[src/rtl/sisc_fetch_pkg.sv]
// rtl/sisc_fetch_pkg.sv - shared types and constants for the SISC fetch sequencer
package sisc_fetch_pkg;

    typedef enum logic [1:0] {
        ST_IDLE  = 2'd0,
        ST_ISSUE = 2'd1,
        ST_HOLD  = 2'd2,
        ST_HALT  = 2'd3
    } fetch_state_t;

    localparam logic [31:0] SISC_NOP     = 32'h0000_0000;
    localparam logic [3:0]  SISC_HALT_OP = 4'hF;

    // Opcode lives in the top OP_W bits of the instruction word
    localparam int OP_W = 4;

    function automatic int op_lsb(input int iw);
        return iw - OP_W;
    endfunction

endpackage

[src/rtl/sisc_prog_mem.sv]
// rtl/sisc_prog_mem.sv - program store: one synchronous write port, one combinational read port
module sisc_prog_mem #(
    parameter int DEPTH = 64,
    parameter int IW    = 32,
    parameter int AW    = $clog2(DEPTH)
) (
    input  logic          clk,
    input  logic          we,
    input  logic [AW-1:0] waddr,
    input  logic [IW-1:0] wdata,
    input  logic [AW-1:0] raddr,
    output logic [IW-1:0] rdata
);

    logic [IW-1:0] mem [DEPTH];

    always_ff @(posedge clk) begin
        if (we) begin
            mem[waddr] <= wdata;
        end
    end

    assign rdata = mem[raddr];

endmodule

[src/rtl/sisc_fetch.sv]
// rtl/sisc_fetch.sv - instruction fetch sequencer for the sisc core; SISC_FETCH_STEP_EN adds single-step inputs
module sisc_fetch
    import sisc_fetch_pkg::*;
#(
    parameter int         IW        = 32,
    parameter int         DEPTH     = 64,
    parameter int         AW        = $clog2(DEPTH),
    parameter int         ISSUE_CYC = 5,
    parameter logic [3:0] HALT_OP   = SISC_HALT_OP
) (
    input  logic          clk,
    input  logic          rst_f,
    input  logic          ld_we,
    input  logic [AW-1:0] ld_addr,
    input  logic [IW-1:0] ld_data,
    input  logic          start,
`ifdef SISC_FETCH_STEP_EN
    input  logic          step_mode,
    input  logic          step,
`endif
    output logic [IW-1:0] ir,
    output logic          ir_vld,
    output logic [AW-1:0] pc,
    output logic          busy,
    output logic          halted
);

    localparam int OP_LSB = op_lsb(IW);
    localparam int CW     = $clog2(ISSUE_CYC + 1);

    fetch_state_t  state, state_nxt;
    logic [CW-1:0] cnt;
    logic [AW-1:0] fetch_addr;
    logic [IW-1:0] rd_data;
    logic          mem_we;
    logic          step_on, step_ok;
    logic          single, hold_go, rd_is_halt, ir_is_halt;

`ifdef SISC_FETCH_STEP_EN
    assign step_on = step_mode;
    assign step_ok = step;
`else
    assign step_on = 1'b0;
    assign step_ok = 1'b0;
`endif

    // fetch_addr runs ahead of pc so pc always names the word on ir
    sisc_prog_mem #(.DEPTH(DEPTH), .IW(IW), .AW(AW)) u_mem (
        .clk   (clk),
        .we    (mem_we),
        .waddr (ld_addr),
        .wdata (ld_data),
        .raddr (fetch_addr),
        .rdata (rd_data)
    );

    assign rd_is_halt = (rd_data[IW-1:OP_LSB] == HALT_OP);
    assign ir_is_halt = (ir[IW-1:OP_LSB] == HALT_OP);
    assign single     = (ISSUE_CYC == 1) && !step_on;
    // Free-running leaves on the edge the counter hits 0; stepping waits at 0 for a pulse
    assign hold_go    = step_on ? ((cnt == '0) && step_ok) : (cnt <= CW'(1));

    always_ff @(posedge clk or negedge rst_f) begin
        if (!rst_f) begin
            state <= ST_IDLE;
        end else begin
            state <= state_nxt;
        end
    end

    always_comb begin
        state_nxt = state;
        case (state)
            ST_IDLE, ST_HALT: if (start) state_nxt = ST_ISSUE;
            ST_ISSUE: begin
                if (!single)        state_nxt = ST_HOLD;
                else if (rd_is_halt) state_nxt = ST_HALT;
            end
            ST_HOLD: if (hold_go) state_nxt = ir_is_halt ? ST_HALT : ST_ISSUE;
            default: state_nxt = ST_IDLE;
        endcase
    end

    always_comb begin
        busy   = (state == ST_ISSUE) || (state == ST_HOLD);
        halted = (state == ST_HALT);
        mem_we = ld_we && !busy;
    end

    always_ff @(posedge clk or negedge rst_f) begin
        if (!rst_f) begin
            ir         <= SISC_NOP[IW-1:0];
            ir_vld     <= 1'b0;
            pc         <= '0;
            fetch_addr <= '0;
            cnt        <= '0;
        end else begin
            case (state)
                ST_ISSUE: begin
                    ir     <= rd_data;
                    ir_vld <= 1'b1;
                    pc     <= fetch_addr;
                    cnt    <= CW'(ISSUE_CYC - 1);
                    if (single && !rd_is_halt) fetch_addr <= fetch_addr + 1'b1;
                end
                ST_HOLD: begin
                    ir_vld <= 1'b0;
                    if (cnt != '0) cnt <= cnt - 1'b1;
                    if (hold_go && !ir_is_halt) fetch_addr <= fetch_addr + 1'b1;
                end
                default: begin
                    ir_vld <= 1'b0;
                    if (start) begin
                        pc         <= '0;
                        fetch_addr <= '0;
                    end
                end
            endcase
        end
    end

endmodule

[config.mk]
export PLATFORM = asap7
export DESIGN_NAME = sisc_fetch
export DESIGN_NICKNAME = d
export VERILOG_FILES = /design/src/rtl/sisc_fetch_pkg.sv /design/src/rtl/sisc_prog_mem.sv /design/src/rtl/sisc_fetch.sv
export SDC_FILE = /design/constraint.sdc
export NUM_CORES = 2
export LEC_CHECK = 0
export BUFFER_PORTS_ARGS = -buffer_cell BUFx2_ASAP7_75t_R
export CAP_MARGIN = 15
export CORE_MARGIN = 0.5
export CORE_UTILIZATION = 40
export CORNER = BC
export CTS_CLUSTER_SIZE = 16
export DETAILED_ROUTE_END_ITERATION = 8
export GPL_TIMING_DRIVEN = 0
export MAX_ROUTING_LAYER = M5
export PLACE_DENSITY = 0.65
export SLEW_MARGIN = 20
export SYNTH_ARGS = -nofsm -noshare
export SYNTH_HDL_FRONTEND = slang
export SYNTH_SLANG_ARGS = --single-unit
[constraint.sdc]
# times in ps, capacitances in fF
create_clock -name clk -period 295 [get_ports clk]
set_clock_uncertainty 10 [all_clocks]
set_input_delay 14.75 -clock clk [delete_from_list [all_inputs] [get_ports clk]]
set_output_delay 14.75 -clock clk [all_outputs]
set_load 3 [all_outputs]
==> metrics.md <==
| Metric | Value |
|---|---|
| CTS buffer count | 153 |
| Clock Latency Late Sink | 106 ps |
| Crit-path cells | BUFx3, AND2x2, BUFx3, BUFx6f, OA211x2, OR5x1, AO21x2, AO222x2 |
| Compound-Gate Fraction of Synth Area | 0.234 |
| Row Count | 217 |
| Port Buffer Count | 50 |
| Endpoints failing hold | 0 |
| Worst setup margin | -64.2 ps |
| Synth cell types | 38 |
| Reg2reg setup slack | -64 ps |
| H-tree levels | 4 |
| Remaining DRCs | 0 |
| Crit. End Element | flip-flop |
| Largest family of logic cells by synthesized area | compound AO/OA/AOI/OAI gates |
| Final Core Density | 0.451 |
| Overall power | 51.6 mW |
| Vias | 127k |
| Synth area leader | DFFHQNx1 |
| Cell Pwr Density | 33300 nW/um2 |
| Core Footprint | 3450 um2 |
| Synth async-reset ratio | 0.0238 |
| Post-DP HPWL | 48200 um |
| WL M2 | 18600 um |
| Nets | 11.7k |
| DR WL/cell | 5.70 um |
| Die span in y | 59.9 um |
| FILL cells | 16.3k |
| Crit path kind | reg2reg |
| First-pass GRT wire length | 86900 um |
| Syn Inst Count | 11.0k |
| Placed cell count | 11.7k |
| Slew margin rel. | 0.544 |
| Drt pass-1 iters | 6 |
| Largest net degree at the start of global routing | 29 |
| GRT overflow | 0 |
| Area growth from synthesis to layout | 12.0% |
| Commonest cells post-synth | AO21x1 (2141), NOR2x1 (2056), DFFHQNx1 (2048) |
| Cell repeated most along the worst path | BUFx3 |
| Worst EP arrival | 442 ps |
| Area contributors post-synth | DFFHQNx1 (43%), AO21x1 (14%), NOR2x1 (13%) |
| Final slew viol count | 0 |
| Ant diodes | 0 |
| Die Area | 3580 um2 |
| M4 wire length | 15700 um |
| Placer congestion estimate | 0.959 |
| Primary FF master, synth | DFFHQNx1 |
| Clock-pin slew on the worst setup and hold paths | 21 ps |
| Worst path buffer plus inverter count | 3 |
| Simple-Gate Fraction of Synth Area | 0.232 |
| Vias/cell | 10.3 |
| Synthesized-area fraction occupied by adder cells | 0.0000947 |
| CP top delay family | compound AO/OA/AOI/OAI gates |
| CP required | 378 ps |
| Number of global-route vias before repair | 94.1k |
| Routed wire length | 70100 um |
| HP Class | in2reg |
| Routed wl M3 | 30400 um |
| Max-Cap Viols | 0 |
| Yosys top cell area share | 0.431 |
| Leakage | 1060 nW |
| Starting Density | 0.402 |
| Xor/xnor cell area share of the yosys netlist | 0.000116 |
| Reg2reg end | ir[17] |
| Fraction of layout cells with a size suffix above 1 | 0.257 |
| Synthesized cell area | 1390 um2 |
| Avg Cell Area, Syn | 0.127 um2 |
| CP peak stage delay | 49 ps |
| Register area share after synthesis | 0.444 |
| Max frequency | 2.78 GHz |
| CTS Sinks | 2098 |
| GRT Total Usage | 0.287 |
| Reg2reg path depth | 8 |
| Final setup vio count | 518 |
| RSZ-0062 raised after global routing | true |
| Top-count cell post-synth | AO21x1 |
| IO Pins | 83 |
| CP Depth | 8 |
| Starting DRC count in detailed routing | 4064 |
| Worst r2r src | fetch_addr[2] |
| Die Width | 59.9 um |
| Final Instance Area | 1550 um2 |
| Worst vdd ir | 0.0149 V |
| Maximum clock insertion buffer count | 4 |
| CTS Root Cell | BUFx16f |
| Part of the cycle the worst path needs | 1.22 |
| CP max stage cell | OA211x2 |
| Failing checks | setup timing |
| CP Launch Type | flip-flop |
| Critical path origin | fetch_addr[2] |
| Worst Setup EP | ir[17] |
| Worst Tran Pin Value | 146 ps |
| Placed Area | 1410 um2 |
| Synth Register Bits | 2098 |
| Post-route insts no fill | 12.3k |
| Ys Warns | 1 |
| Worst Path Max Fanout | 10 |
| Post-route ant nets | 0 |
| Min Tclk post-route | 359 ps |
| Outcome | finished, violations left |
| TritonCTS clock tree | built |
cells in the final DEF (no fill, tap or decap), types with 10 or more instances in the layout:
cell type    Yosys  final
AO21x1        2141   2133
BUFx3          218    341
OR3x1           77     76
BUFx6f          36    162
BUFx24           0    139
DFFASRHQNx1     50     50
AND4x1          19     10
AO221x1         21     21
OA211x2        841    841
OA21x2          60     60
NOR2x2           0     24
AND2x2         139    130
NOR2x1        2056   2032
INVx1          870    868
AO32x1          29     21
AOI22x1         10     10
BUFx2          793    843
DFFHQNx1      2048   2048
OR5x1           56     56
AO33x2          63     63
AO222x2         17     17
TIEHIx1          1     50
NAND2x1       1078   1070
OR4x1          139    138
AO22x1          31     25
AO21x2          52     60
BUFx12f         12    127
AND3x1          34     32
OR2x2           17     17
OAI21x1         14     14
BUFx4f          13     75
BUFx16f          0     19
report_power, final:
part / switching (mW) / internal [mW] / total, mW
clock network: 4.34 / 6.95 / 11.3
registers: 3.04 / 17.3 / 20.3
logic: 10.7 / 9.32 / 20.0
total: 18.1 / 33.5 / 51.6
through the flow:
stage          hold slack [ps]  setup TNS [ps]  worst slack (ps)
2_1_floorplan            -12.2               0              32.7
3_3_place_gp              26.2           -9351             -85.8
3_5_place_dp              9.85          -12199             -83.1
4_1_cts                 0.0211           -4629             -30.3
5_1_grt                   11.6           -1680             -44.5
6_report                  14.5           -3038             -64.2
cells by family after synthesis:
group / count (synthesis)
flops: 2098
simple gates: 3622
xor+xnor: 1
other cells: 1
fa+ha+maj: 1
compound gates: 3288
buf+inv: 1945
worst register-to-register path, delay by kind of cell, from the launching register on:
kind / cells / stage delay (ps)
AOI/OAI and AO/OA: 3 / 139
and+or+nand+nor: 2 / 59
DFF: 1 / 48
buffers and inverters: 3 / 87
flip-flops by register name, indices dropped and copies added, names as in the netlist:
register	count
cnt	3
fetch_addr	6
ir	32
ir_vld	1
pc	6
state	2
u_mem.mem	2048
worst min-delay path by stage:
stage | from | end | slack (ps) | depth (start not counted)
6_report | ld_data[0] | u_mem.mem[47][0] | 14 | 6
3_3_place_gp | start | state[0] | 26 | 3
2_1_floorplan | rst_f | cnt[0] | -12 | 0
5_1_grt | ld_addr[4] | u_mem.mem[31][2] | 12 | 7
3_5_place_dp | rst_f | pc[5] | 10 | 1
4_1_cts | ld_data[28] | u_mem.mem[5][28] | 0.02 | 7
timing repair:
item	4_1_cts	5_1_grt
resized for setup	581	391
hold buffers	226	0
setup buffers	24	138
pin swaps	36	101
cloned	4	21
hold endpoints to repair	2102	0
setup endpoints to repair	1731	1629
routing by layer:
metal / vias to the layer above / track usage / part of all wire
M7: - / - / 0
M6: 0 / - / 0
M5: 0 / 0.0822 / 0.077
M4: 3492 / 0.140 / 0.22
M3: 17800 / 0.424 / 0.43
M2: 68100 / 0.443 / 0.27
M1: 37400 / - / -
final cells by class:
type	instances	area (um2)	share of cell area
multi-input combinational	6912	648	0.418
clock inverter	9	3.21	0.00207
clock buffer	178	67.9	0.0437
inverter	873	38.4	0.0248
tap	653	19.0	0.0123
tie	50	2.19	0.00141
sequential	2098	616	0.397
timing repair buffer	464	42.6	0.0274
buffer	1072	114	0.0737
Power figures use the tool's default switching activity.
